==> src/rtl/ycc_coef_ctrl.sv <==
// ycc_coef_ctrl: double-buffered RGB->YCbCr coefficient bank for the colour-space matrix multiplier.
// A staged (shadow) set is applied to the active set only between frames, never mid-frame.
module ycc_coef_ctrl #(
    parameter int           frameSize  = 76800,
    parameter logic [161:0] RESET_COEF = {18'sd39164, 18'sd76926, 18'sd14982,
                                          -18'sd22138, -18'sd43398, 18'sd65536,
                                          18'sd65536, -18'sd54906, -18'sd10630}
) (
    input  logic         clk,
    input  logic         reset,
    input  logic         iWrEn,
    input  logic [3:0]   iWrAddr,
    input  logic [17:0]  iWrData,
    input  logic         iCommit,
    input  logic         iValid,
    input  logic         iDone,
    input  logic         iErrClr,
    output logic [161:0] oCoef,
    output logic         oPending,
    output logic         oCommitAck,
    output logic         oFrameActive,
    output logic [15:0]  oFrameCnt,
    output logic [1:0]   oErr
);
    // state  | meaning
    // IDLE   | between frames, no pixel of a new frame seen yet
    // ACTIVE | frame in progress, fewer than frameSize pixels accepted
    // DRAIN  | all pixels accepted, waiting for the multiplier's iDone
    typedef enum logic [1:0] {IDLE = 2'd0, ACTIVE = 2'd1, DRAIN = 2'd2} state_t;

    localparam int            CW   = $clog2(frameSize + 1);
    localparam logic [CW-1:0] LAST = CW'(frameSize);
    localparam logic [CW-1:0] ONE  = CW'(1);

    state_t        r_state;
    logic [CW-1:0] r_cnt;
    logic [161:0]  r_shadow;
    logic [161:0]  r_coef;
    logic          r_pending;
    logic          r_ack;
    logic [15:0]   r_frame_cnt;
    logic [1:0]    r_err;

    logic          w_wr_bad;
    logic          w_wr_ok;
    logic          w_frame_end;
    logic          w_seq_err;
    logic          w_swap;
    logic [CW-1:0] w_cnt_inc;

    assign w_wr_bad    = iWrEn && (r_pending || (iWrAddr > 4'd8));
    assign w_wr_ok     = iWrEn && !w_wr_bad;
    assign w_frame_end = (r_state == DRAIN) && iDone;
    assign w_seq_err   = (r_state == DRAIN) ? (iValid && !iDone) : iDone;
    // r_pending is registered, so a commit can never swap in its own cycle
    assign w_swap      = r_pending && !iValid && ((r_state == IDLE) || w_frame_end);
    assign w_cnt_inc   = r_cnt + ONE;

    always_ff @(posedge clk or posedge reset) begin
        if (reset) begin
            r_state     <= IDLE;
            r_cnt       <= '0;
            r_shadow    <= RESET_COEF;
            r_coef      <= RESET_COEF;
            r_pending   <= 1'b0;
            r_ack       <= 1'b0;
            r_frame_cnt <= 16'd0;
            r_err       <= 2'b00;
        end else begin
            for (int i = 0; i < 9; i++) begin
                if (w_wr_ok && (iWrAddr == 4'(i)))
                    r_shadow[161 - 18*i -: 18] <= iWrData;
            end

            if (w_swap)
                r_coef <= r_shadow;
            r_ack <= w_swap;

            if (w_swap)
                r_pending <= 1'b0;
            else if (iCommit)
                r_pending <= 1'b1;

            if (w_frame_end)
                r_frame_cnt <= r_frame_cnt + 16'd1;

            r_err <= (iErrClr ? 2'b00 : r_err) | {w_seq_err, w_wr_bad};

            // with frameSize == 1 the first pixel of a frame is also its last
            unique case (r_state)
                IDLE, ACTIVE: begin
                    if (iValid) begin
                        r_cnt   <= w_cnt_inc;
                        r_state <= (w_cnt_inc == LAST) ? DRAIN : ACTIVE;
                    end
                end
                DRAIN: begin
                    if (iDone) begin
                        if (iValid) begin
                            r_cnt   <= ONE;
                            r_state <= (ONE == LAST) ? DRAIN : ACTIVE;
                        end else begin
                            r_cnt   <= '0;
                            r_state <= IDLE;
                        end
                    end
                end
                default: begin
                    r_cnt   <= '0;
                    r_state <= IDLE;
                end
            endcase
        end
    end

    assign oCoef        = r_coef;
    assign oPending     = r_pending;
    assign oCommitAck   = r_ack;
    assign oFrameActive = (r_state != IDLE);
    assign oFrameCnt    = r_frame_cnt;
    assign oErr         = r_err;
endmodule

==> config.mk <==
export PLATFORM = ihp-sg13g2
export DESIGN_NAME = ycc_coef_ctrl
export DESIGN_NICKNAME = d
export VERILOG_FILES = /design/src/rtl/ycc_coef_ctrl.sv
export SDC_FILE = /design/constraint.sdc
export NUM_CORES = 1
export LEC_CHECK = 0
export BUFFER_PORTS_ARGS = -buffer_cell sg13g2_buf_2
export CAP_MARGIN = 10
export CORE_ASPECT_RATIO = 0.6
export CORE_MARGIN = 22
export CORE_UTILIZATION = 50
export DETAILED_ROUTE_END_ITERATION = 8
export GPL_TIMING_DRIVEN = 0
export PLACE_DENSITY = 0.78
export SYNTH_ARGS = -nofsm -noshare
export SYNTH_HDL_FRONTEND = slang
export SYNTH_SLANG_ARGS = --single-unit
export TNS_END_PERCENT = 1
==> constraint.sdc <==
create_clock -name clk -period 8 [get_ports clk]
set_input_delay 0.4 -clock clk [delete_from_list [all_inputs] [get_ports clk]]
set_output_delay 0.4 -clock clk [all_outputs]
set_load 0.01 [all_outputs]
# Word-level counts from Yosys, hierarchy flattened
# Cells that the tools add are included.
# Widths: inputs -> output; s select.
[word_totals]
regBits = 363
input_bits = 29
out_inout_bits = 183
wordCells = 72
[op_classes]
add_sub_neg = 2
n_lt_le_gt_ge = 1
n_eq_ne = 13
muxes = 13
bitwise_logic = 1
n_reduce_logical = 26
[ops]
columns = ["cell", "n"]
rows = [
  ["$mux 17", 2],
  ["$pmux 17 s2", 1],
  ["$add 17x1->17 const B", 1],
  ["$eq 17x17->1 const B", 1],
  ["$add 16x1->16 const B", 1],
  ["$eq 4x3->1 const B", 4],
  ["$logic_and 1x1->1", 15],
  ["$eq 4x2->1 const B", 2],
  ["$mux 2", 4],
  ["$mux 1", 5],
  ["$eq 4x1->1 const B", 1],
  ["$eq 4x4->1 const B", 1],
  ["$gt 4x4->1 const B", 1],
  ["$logic_not 4->1", 1],
  ["$ne 2x2->1 const B", 2],
  ["$pmux 2 s2", 1],
  ["$reduce_bool 2->1", 2],
  ["$logic_not 1->1", 3],
  ["$eq 2x1->1 const B", 1],
  ["$eq 2x2->1 const B", 1],
  ["$logic_not 2->1", 1],
  ["$logic_or 1x1->1", 2],
  ["$or 2x2->2", 1],
  ["$reduce_and 2->1", 1],
  ["$reduce_or 2->1", 1],
]

# Logic depth before layout (Yosys ltp)
# Gate-level depths: netlist (run 1).
[depth]
word_depth = 6
depth_mapped = 8
depth_no_buf = 4

# Worst setup path after synthesis (run 1)
# OpenSTA, ideal clock, no wires.
[synth_path]
path_kind = "in2reg"
from = "input iWrAddr[3]"
to = "register r_shadow[93]"
setup_ps = 122
arrival_time_ps = 1122
path_slack_ps = 6756
stages = 6
n_path_buf = 3
path_cell_list = "buf_4 nand3b_1 nor4_1 buf_2 buf_8 mux2_1"
[synth_via]
elab_chain_cells = 6
elab_cells_between_ends = 7
classes_between = "1 x order compare; 1 x eq/ne; 5 x reduce/logical"
[synth_lines]
columns = ["item", "line_no", "rtl"]
rows = [
  ["start: declaration", "12", "input logic [3:0] iWrAddr,"],
  ["$gt 4x4->1", "51", "assign w_wr_bad = iWrEn && (r_pending || (iWrAddr > 4'd8));"],
  ["$logic_or 1x1->1", "51", ""],
  ["$logic_and 1x1->1", "51", ""],
  ["$logic_not 1->1", "52", "assign w_wr_ok = iWrEn && !w_wr_bad;"],
  ["$logic_and 1x1->1", "52", ""],
  ["$logic_and 1x1->1 (*)", "71", "if (w_wr_ok && (iWrAddr == 4'(i)))"],
  ["end signal: indexed assignment", "72", "r_shadow[161 - 18*i -: 18] <= iWrData;"],
  ["end: declaration", "37", "logic [161:0] r_shadow;"],
]
# Mark *: on every way between the ends. The rest lies on a longest branch, timed or not.
# A chain may end at the register's enable or synchronous reset.

# Worst setup path after layout (run 1)
[layout_path]
from = "input iDone"
to = "register r_coef[111] (netlist: oCoef[111])"
[layout_via]
elab_chain_cells = 3
[layout_lines]
columns = ["item", "line_no", "rtl"]
rows = [
  ["start: declaration", "16", "input logic iDone,"],
  ["$logic_and 1x1->1", "53", "assign w_frame_end = (r_state == DRAIN) && iDone;"],
  ["$logic_or 1x1->1", "56", "assign w_swap = r_pending && !iValid && ((r_state == IDLE) || w_frame_end);"],
  ["$logic_and 1x1->1", "56", ""],
  ["end signal: assignment", "76", "r_coef <= r_shadow;"],
  ["end: declaration", "38", "logic [161:0] r_coef;"],
]
# Every way passes these cells.

==> flow_summary.rst, run 1 <==
.. list-table::
   :header-rows: 1

   * - Metric
     - Value
   * - Status
     - completed
   * - Clock tree from TritonCTS
     - built
   * - Number of clock buffers inserted by TritonCTS
     - 55
   * - First-pass GRT wire length
     - 87.6 mm
   * - Routability congestion estimate
     - 0.542
   * - Post CTS Setup Buffer Count
     - 0
   * - Via count of the first global-routing pass
     - 10,400
   * - Wire length per cell
     - 40.8 µm
   * - First-iteration detailed-routing DRC count
     - 410
   * - Synthesized Nets
     - 1,140
   * - Max Slew Vio Count
     - 0
   * - Pre-CTS setup slack
     - 5790 ps
   * - Maximum number of pins on one net before global-route repair
     - 9
   * - Sequential element share of the synthesized area
     - 66.1%
   * - HPWL Detailed
     - 46.3 mm
   * - Worst Tran Pin Value
     - 475 ps
   * - Top cell type's share of synthesized area
     - 66.1%
   * - Flip-flop and latch area
     - 17,800 µm²
   * - Drt via density
     - 6.42
   * - Pins over their fanout limit
     - 0
   * - Area of the core
     - 53,100 µm²
   * - Combined area of all synthesized cells
     - 26,900 µm²
   * - Total global-route track usage
     - 10.2%
   * - Worst setup EP type
     - flip-flop
   * - Number of core rows
     - 47
   * - Initial cell density of the core
     - 50.7%
   * - Clock latency of the later-clocked register in the worst-skew pair
     - 280 ps
   * - Final cell utilization of the core
     - 60.6%
   * - Flops & latches, synth
     - 363
   * - Post-route antenna net violation count
     - 0
   * - Setup violators final
     - 0
   * - Die Wd
     - 344 µm
   * - Cells after DPL
     - 1,428
   * - Area growth from synthesis to layout
     - 19.6%
   * - CTS H-tree depth
     - 3
   * - Final worst-path setup slack
     - 6060 ps
   * - Fmax
     - 516 MHz
   * - Warnings from Yosys
     - 1
   * - Count of non-filler cells in the finished layout
     - 1,486
   * - Total wirelength of the detailed-routed design
     - 60.7 mm
   * - Arr. time, crit path
     - 2090 ps
   * - Port Buf Inserts
     - 191
   * - Antenna cell count
     - 0
   * - Worst min-delay path class
     - reg2reg
   * - Cells traversed along the worst timing path
     - buf_4 > buf_1 > nand2b_1 > nand3_1 > buf_1 > buf_4 > buf_1 > buf_4 > buf_1 > mux2_1
   * - Slowest library cell on the worst path
     - sg13g2_buf_1
   * - Post-synth top area cell
     - sg13g2_dfrbpq_1
   * - Via count
     - 9,535
   * - Delay contributed by the slowest stage of the critical path
     - 330 ps
   * - Per-instance average area after synthesis
     - 24.2 µm²
   * - Biggest area contributors in the synthesized netlist
     - sg13g2_dfrbpq_1, sg13g2_mux2_1, sg13g2_o21ai_1, sg13g2_nand2_1, sg13g2_inv_1
   * - Tightest slew margin relative to the limit
     - 81.0%
   * - Sum of negative setup slack
     - 0 ps
   * - # Max-Cap Violations
     - 0
   * - VDD IR max
     - 1.59 mV
   * - Hold violation total from the final report
     - 0
   * - Number of different library cells in the post-synthesis netlist
     - 32
   * - Detailed-route DRC error count
     - 0
   * - Die ar.
     - 76,900 µm²
   * - Post-CTS clock slew at the launch and capture registers of the worst setup and hold paths
     - 20 ps
   * - Final cycle utilization of the critical path
     - 24.2%
   * - Clk sinks
     - 363
   * - Antenna violations before repair
     - 0
   * - Post-synth top flop
     - sg13g2_dfrbpq_1
   * - Aggregate global routing overflow
     - 0
   * - Number of fillers in the final layout
     - 2,451
   * - Critical path fanouts, max
     - 8
   * - Y dimension of the die
     - 224 µm
   * - Fraction of final layout cells with drive strength greater than 1
     - 21.3%
   * - Setup crit start kind
     - input pin
   * - Layout net count
     - 1,514
   * - Type of the worst setup path
     - in2reg
   * - Most numerous cell in the Yosys netlist
     - sg13g2_dfrbpq_1
   * - Number of placed I/O pins
     - 212
   * - Hold buffers post-CTS
     - 0
   * - Number of instances in the synthesized netlist
     - 1,111
   * - Worst hold slack
     - 278 ps
   * - Worst endpoint required time
     - 8150 ps
   * - Drt first pass iters
     - 4
   * - Footprint of the multi-input gates
     - 7550 µm²
   * - Worst setup skew after layout
     - 8.40 ps
   * - Buffers from clock root to sink, at most
     - 3
   * - Most used standard cells in the synthesized netlist
     - sg13g2_dfrbpq_1, sg13g2_mux2_1, sg13g2_inv_1
   * - Cell with the most instances on the worst path
     - sg13g2_buf_1
   * - Cell at the root of the clock tree
     - sg13g2_buf_16
   * - RSZ-0062 raised after global routing
     - false
   * - Tapcell count
     - 0
   * - Time the final worst path needs with I/O delays and setup
     - 1940 ps
   * - Power density over the cells
     - 132 nW/µm²
   * - Cell leakage power
     - 1.57 µW
   * - Number of gates resized after cts
     - 0
[sequential cells by signal, summed over array words and instances, names as in the netlist]
register    count
oFrameCnt      16
oCoef         162
oErr            2
oPending        1
r_state         2
oCommitAck      1
r_cnt          17
r_shadow      162
[per-stage QoR]
stage	cell area (µm²)	power, µW
final	32200	4240
after global routing	32200	4310
after CTS	32200	4240
after detailed placement	29600	2670
after global placement	28700	2710
after floorplan	26900	2650
[layer usage]
metal	part of all wire (%)	routed length [µm]	vias to the layer above	GRT usage, %
Metal1	-	-	4781	-
Metal2	48	29000	4607	22.3
Metal3	50	30500	145	18.6
Metal4	2.1	1260	2	0.121
Metal5	0.0099	6	-	0
[kinds of logic (layout without fill, tap and decap cells)]
logic type                count (synthesis)  after routing  synth area share (%)
AOI/OAI and AO/OA                       109            109                  3.78
xor gates and xnor gates                 17             17                 0.917
buffers and inverters                   175            550                  5.88
DFF                                     363            363                  66.1
muxes                                   252            252                  17.0
and+or+nand+nor                         195            195                  6.38
[report_power, final]
group	internal [µW]	total [µW]	switching, µW
clock	1050	1590	535
combinational	40.0	116	75.9
sequential	2510	2530	19.9
[area by class of cell]
| cell class | instances | share of cell area (%) |
|---|---|---|
| sequential | 363 | 55.2 |
| multi-input combinational | 573 | 23.5 |
| timing repair buffer | 317 | 8.22 |
| clock buffer | 58 | 8.17 |
| buffer | 87 | 3.43 |
| inverter | 88 | 1.49 |
[cell usage in the layout, fill, tap and decap left out, drive strengths merged, types with 6 or more instances in the layout]
cell type and n:
a21o 6, a21oi 18, buf 462, dfrbpq 363, inv 88, mux2 252, nand2 87, nand2b 9
nand3 13, nand3b 8, nand4 15, nor2 21, nor2b 9, nor3 11, nor4 7, o21ai 83
xnor2 10, xor2 7
[final timing paths]
| path | start | end | slack [ps] | depth (start not counted) |
|---|---|---|---|---|
| worst max-delay path | iDone | oCoef[111]$_DFFE_PP0P_ | 6060 | 10 |
| worst min-delay path | r_shadow[9]$_DFFE_PP1P_ | r_shadow[9]$_DFFE_PP1P_ | 280 | 2 |
| worst max register to register | oPending$_DFFE_PP0P_ | r_shadow[55]$_DFFE_PP0P_ | 6150 | 8 |
| worst min register to register | r_shadow[9]$_DFFE_PP1P_ | r_shadow[9]$_DFFE_PP1P_ | 280 | 2 |
| max in group asynchronous | reset | r_shadow[101]$_DFFE_PP1P_ | 6150 | 8 |
| min in group asynchronous | reset | r_shadow[131]$_DFFE_PP1P_ | 790 | 4 |
[critical path: cells and delay by family]
| kind | cells | cell delay [ps] |
|---|---|---|
| buffers and inverters | 7 | 1250 |
| muxes | 1 | 240 |
| and+or+nand+nor | 2 | 200 |
Power figures use the tool's default switching activity.
==> run 2: changes to the inputs <==
- clock period: 8 -> 2 ns (I/O delays scaled with it)
==> run 2 against run 1 <==
  * Wire length is 2.2% lower
  * Count of clock-buffer cells in the layout unchanged
  * Clock power grew to 4.0 times the previous value
  * Via count shrank 1.0%
  * Utilization rose by 0.11 points
  * Die area stayed put
  * Highest routed layer is now Metal4
==> flow_summary.rst, run 2 (same netlist as run 1, synthesis figures left out) <==
.. list-table::
   :header-rows: 1

   * - Metric
     - Value
   * - Routability congestion estimate
     - 0.542
   * - Delay contributed by the slowest stage of the critical path
     - 240 ps
   * - Cells after DPL
     - 1,426
   * - Worst setup EP type
     - flip-flop
   * - Via count of the first global-routing pass
     - 10,400
   * - Relative contribution of sequential cells to total power
     - 59.7%
   * - Maximum number of pins on one net before global-route repair
     - 9
   * - Slowest library cell on the worst path
     - sg13g2_buf_1
   * - HPWL Detailed
     - 45.5 mm
   * - Antenna cell count
     - 0
   * - Setup violators final
     - 0
   * - Clock tree from TritonCTS
     - built
   * - Time the final worst path needs with I/O delays and setup
     - 1790 ps
   * - Hold violation total from the final report
     - 0
   * - Status
     - completed
   * - Sum of negative setup slack
     - 0 ps
   * - Antenna violations before repair
     - 0
   * - Most common cell after layout, fill and taps aside
     - sg13g2_dfrbpq_1
   * - Buffers from clock root to sink, at most
     - 3
   * - Hold path depth
     - 2
   * - Critical path fanouts, max
     - 8
   * - Reg2Reg Depth
     - 8
   * - Cell leakage power
     - 1.57 µW
   * - First-iteration detailed-routing DRC count
     - 326
   * - Via count
     - 9,438
   * - Fraction of final layout cells with drive strength greater than 1
     - 21.4%
   * - # Max-Cap Violations
     - 0
   * - Share of power burned in combinational logic
     - 2.8%
   * - Worst min-delay path class
     - in2reg
   * - Capture point of the worst reg-to-reg path
     - r_shadow[55]$_DFFE_PP0P_
   * - Clock group share of total power
     - 37.5%
   * - Number of clock buffers inserted by TritonCTS
     - 55
   * - Most frequent cells in the layout
     - sg13g2_dfrbpq_1, sg13g2_mux2_1, sg13g2_buf_2
   * - Die ar.
     - 76,900 µm²
   * - Number of core rows
     - 47
   * - Reg2Reg Setup Slack
     - 210 ps
   * - Number of placed I/O pins
     - 212
   * - Count of non-filler cells in the finished layout
     - 1,488
   * - Total wirelength of the detailed-routed design
     - 59.4 mm
   * - Worst reg2reg startpoint
     - oPending$_DFFE_PP0P_
   * - Final cycle utilization of the critical path
     - 89.7%
   * - First-pass GRT wire length
     - 86.0 mm
   * - Worst Tran Pin Value
     - 506 ps
   * - Clk sinks
     - 363
   * - Initial cell density of the core
     - 50.7%
   * - Worst endpoint required time
     - 2150 ps
   * - Max Slew Vio Count
     - 0
   * - Layout net count
     - 1,516
   * - Pins over their fanout limit
     - 0
   * - Fraction of power spent switching nets
     - 14.9%
   * - Tightest slew margin relative to the limit
     - 79.8%
   * - VDD IR max
     - 9.98 mV
   * - Total global-route track usage
     - 9.92%
   * - End of the worst hold path
     - r_shadow[148]$_DFFE_PP1P_
   * - Number of gates resized after cts
     - 0
   * - Die Wd
     - 344 µm
   * - Fmax
     - 557 MHz
   * - Cells traversed along the worst timing path
     - buf_4 > nand3b_1 > nor4_2 > buf_8 > buf_1 > buf_8 > buf_1 > mux2_1
   * - RSZ-0062 raised after global routing
     - false
   * - Worst setup skew after layout
     - 9.38 ps
   * - Port Buf Inserts
     - 191
   * - Internal power summed over all cells
     - 14,400 µW
   * - Drt via density
     - 6.34
   * - Clock latency of the later-clocked register in the worst-skew pair
     - 280 ps
   * - Critical hold path startpoint
     - iWrData[4]
   * - Area growth from synthesis to layout
     - 19.8%
   * - Setup crit start kind
     - flip-flop
   * - Power density over the cells
     - 526 nW/µm²
   * - Drt first pass iters
     - 4
   * - Post-route antenna net violation count
     - 0
   * - Cell at the root of the clock tree
     - sg13g2_buf_16
   * - Detailed-route DRC error count
     - 0
   * - Tapcell count
     - 0
   * - Arr. time, crit path
     - 1940 ps
   * - CTS H-tree depth
     - 3
   * - Area of the core
     - 53,100 µm²
   * - Switching power
     - 2530 µW
   * - Wire length per cell
     - 39.9 µm
   * - Post-CTS clock slew at the launch and capture registers of the worst setup and hold paths
     - 30 ps
   * - Type of the worst setup path
     - reg2reg
   * - Aggregate global routing overflow
     - 0
   * - Y dimension of the die
     - 224 µm
[run 2: worst max-delay path by stage]
stage,from,endpoint,slack [ps],cells after the start
floorplan,reset,oCoef[0]$_DFFE_PP0P_,120,1
global placement,reset,oCoef[95]$_DFFE_PP0P_,-780,2
detailed placement,iDone,oCoef[124]$_DFFE_PP0P_,130,10
CTS,r_state[0]$_DFFE_PP0P_,oCoef[124]$_DFFE_PP0P_,220,9
global route,r_state[0]$_DFFE_PP0P_,oCoef[124]$_DFFE_PP0P_,90,9
finish,oPending$_DFFE_PP0P_,r_shadow[55]$_DFFE_PP0P_,210,8
[run 2: cell type report]
type	count	area (µm²)
plain buffers	87	1100
fillers	2458	20900
repair buffers	319	2700
multi-input cells	573	7550
flip-flops and latches	363	17800
clock buffers	58	2630
inverters	88	484
[run 2: worst max-delay path: cells and delay by family (launching register included)]
kind,cells,cell delay [ps]
multiplexers,1,220
buffers and inverters,5,830
AND/OR/NAND/NOR,2,430
flip-flops,1,170
[run 2: metrics by stage]
stage	power [µW]	setup slack, ps	instance area, µm²	util [%]	hold slack (ps)
2_1_floorplan	10500	120	26900	-	181
3_3_place_gp	10600	-777	28700	53.9	267
3_5_place_dp	10700	131	29600	55.6	275
4_1_cts	17000	218	32300	60.7	9.96
5_1_grt	17300	87.7	32300	60.7	11.6
6_report	17000	206	32300	60.7	48.5
[run 2: power groups by stage]
stage,sequential (µW),clock [µW],combinational [µW]
global placement,10200,0,390
detailed placement,10200,0,460
floorplan,10200,0,261
CTS,10100,6370,471
finish,10100,6360,473
global route,10100,6610,512
[run 2: timing repair]
action	CTS	global route
setup buffers	0	0
hold buffers	4	0
endpoints found under the hold margin	4	0
[run 2: per-layer routing]
metal	share of wire, %	routed length [µm]	track usage [%]	up-vias
Metal2	49	28800	21.4	4564
Metal1	-	-	-	4787
Metal3	51	30100	18.5	87
Metal5	0	0	0	-
Metal4	0.74	437	0.0384	0
==> run 3: changes to the inputs <==
- RECOVER_POWER: unset -> 100
==> run 3 against run 2 <==
  * Wire length is 0.31% lower
  * Final cell count stayed put
  * Combinational power is 4.2% lower
  * Worst setup slack worse by 52 ps
  * Non-clock buffer count stayed put
  * First-iteration DRC count is 3.4% higher
  * Clock skew is 0.75 ps lower
  * Clock power hardly changed
  * Global-route usage stayed put
==> flow_summary.rst, run 3 (same netlist as run 1, synthesis figures left out) <==
.. list-table::
   :header-rows: 1

   * - Metric
     - Value
   * - Status
     - completed
   * - Layout net count
     - 1,516
   * - Area of the core
     - 53,100 µm²
   * - Drt via density
     - 6.33
   * - Via count of the first global-routing pass
     - 10,400
   * - Worst endpoint required time
     - 2150 ps
   * - HPWL Detailed
     - 45.5 mm
   * - Drt first pass iters
     - 4
   * - Number of gates resized after cts
     - 0
   * - Port Buf Inserts
     - 191
   * - Sum of Metal4 wire segment lengths after detailed routing
     - 509 µm
   * - First-pass GRT wire length
     - 86.0 mm
   * - Number of core rows
     - 47
   * - Tightest slew margin relative to the limit
     - 81.4%
   * - Type of the worst setup path
     - reg2reg
   * - Tapcell count
     - 0
   * - Number of clock buffers inserted by TritonCTS
     - 55
   * - First-iteration detailed-routing DRC count
     - 337
   * - Clk sinks
     - 363
   * - Metal2 layer wirelength in the final routing
     - 28.6 mm
   * - Wire length per cell
     - 39.8 µm
   * - Area growth from synthesis to layout
     - 17.4%
   * - Number of placed I/O pins
     - 212
   * - Setup crit start kind
     - flip-flop
   * - Clock tree from TritonCTS
     - built
   * - Routability congestion estimate
     - 0.542
   * - Post-route antenna net violation count
     - 0
   * - Delay contributed by the slowest stage of the critical path
     - 290 ps
   * - Clock latency of the later-clocked register in the worst-skew pair
     - 280 ps
   * - Worst setup EP type
     - flip-flop
   * - # Max-Cap Violations
     - 0
   * - Pre-CTS setup slack
     - 131 ps
   * - Power density over the cells
     - 536 nW/µm²
   * - Detailed-route DRC error count
     - 0
   * - Initial cell density of the core
     - 50.7%
   * - Wire length on Metal3
     - 30.1 mm
   * - Worst setup skew after layout
     - 8.63 ps
   * - Time the final worst path needs with I/O delays and setup
     - 1850 ps
   * - Cell at the root of the clock tree
     - sg13g2_buf_16
   * - Worst Tran Pin Value
     - 466 ps
   * - Fmax
     - 542 MHz
   * - Most common cell after layout, fill and taps aside
     - sg13g2_buf_1
   * - Total wirelength of the detailed-routed design
     - 59.2 mm
   * - Aggregate global routing overflow
     - 0
   * - Via count
     - 9,416
   * - Slowest library cell on the worst path
     - sg13g2_nor4_1
   * - Die ar.
     - 76,900 µm²
   * - Final design instance area without fill
     - 31,600 µm²
   * - Cells traversed along the worst timing path
     - buf_4 > nand3b_1 > nor4_1 > buf_8 > buf_1 > buf_8 > buf_1 > mux2_1
   * - Fraction of final layout cells with drive strength greater than 1
     - 6.12%
   * - Setup violators final
     - 0
   * - Worst min-delay path class
     - in2reg
   * - Max Slew Vio Count
     - 0
   * - RSZ-0062 raised after global routing
     - false
   * - Antenna violations before repair
     - 0
   * - Buffers from clock root to sink, at most
     - 3
   * - Maximum number of pins on one net before global-route repair
     - 9
   * - Y dimension of the die
     - 224 µm
   * - Total global-route track usage
     - 9.92%
   * - Most frequent cells in the layout
     - sg13g2_buf_1, sg13g2_dfrbpq_1, sg13g2_mux2_1
   * - Arr. time, crit path
     - 1990 ps
   * - CTS H-tree depth
     - 3
   * - Critical path fanouts, max
     - 8
   * - Hold violation total from the final report
     - 0
   * - Antenna cell count
     - 0
   * - Cell leakage power
     - 1.57 µW
   * - Final worst-path setup slack
     - 154 ps
   * - Placed Area
     - 29,600 µm²
   * - Die Wd
     - 344 µm
   * - Pins over their fanout limit
     - 0
   * - VDD IR max
     - 13.1 mV
   * - Power, Total
     - 16,900 µW
   * - Final cycle utilization of the critical path
     - 92.3%
   * - Post-CTS clock slew at the launch and capture registers of the worst setup and hold paths
     - 30 ps
   * - Number of fillers in the final layout
     - 2,588
run 3: cell types whose count changed in the layout (fill, tap and decap cells not counted):
cell	before	now
sg13g2_inv_1	87	88
sg13g2_buf_8	14	7
sg13g2_buf_4	29	9
sg13g2_nor4_1	4	7
sg13g2_nor4_2	3	0
sg13g2_inv_4	1	0
sg13g2_buf_1	150	373
sg13g2_buf_2	209	13
run 3: report_power, final:
| group | internal (µW) | switching, µW | total (µW) |
|---|---|---|---|
| logic | 151 | 302 | 453 |
| clock network | 4210 | 2130 | 6350 |
| registers | 10000 | 79.1 | 10100 |
run 3: through the flow:
stage | cells | utilization [%] | hold WS [ps] | TNS, ps
after CTS | 1488 | 60.7 | 9.96 | 0
final | 1488 | 59.5 | 47.7 | 0
after detailed placement | 1426 | 55.6 | 275 | 0
after global placement | 1302 | 53.9 | 267 | -195230
after global routing | 1488 | 59.5 | 11.6 | 0
after floorplan | 1111 | - | 181 | 0
run 3: final cells by class:
class	instances	area [µm²]	area share [%]
timing repair buffer	319	2370	7.49
sequential	363	17800	56.3
inverter	88	479	1.52
clock buffer	58	2630	8.33
multi-input combinational	573	7520	23.8
buffer	87	820	2.60
run 3: critical path: cells and delay by family (launching register included):
family,cells,cell delay (ps)
muxes,1,220
DFF,1,180
buffers and inverters,5,860
and+or+nand+nor,2,470
run 3: timing repair:
| item | in CTS | in global routing |
|---|---|---|
| hold endpoints to repair | 4 | 0 |
| hold buffers | 4 | 0 |
| setup buffers | 0 | 0 |
run 3: path summary, 6_finish.rpt:
check / start / endpoint / slack (ps) / cells after the start
max: oPending$_DFFE_PP0P_ / r_shadow[55]$_DFFE_PP0P_ / 150 / 8
min reg2reg: r_shadow[6]$_DFFE_PP1P_ / r_shadow[6]$_DFFE_PP1P_ / 280 / 2
min: iErrClr / oErr[0]$_DFF_PP0_ / 50 / 3
min in group asynchronous: reset / r_shadow[89]$_DFFE_PP1P_ / 340 / 3
max reg2reg: oPending$_DFFE_PP0P_ / r_shadow[55]$_DFFE_PP0P_ / 150 / 8
max in group asynchronous: reset / oCoef[31]$_DFFE_PP1P_ / 620 / 7
run 3: metal layers:
metal   vias to the layer above  global-route usage (%)  part of all wire [%]
Metal1                     4786                       -                     -
Metal2                     4528                    21.4                    48
Metal3                      100                    18.5                    51
Metal4                        2                  0.0384                  0.86
Metal5                        -                       0                 0.078
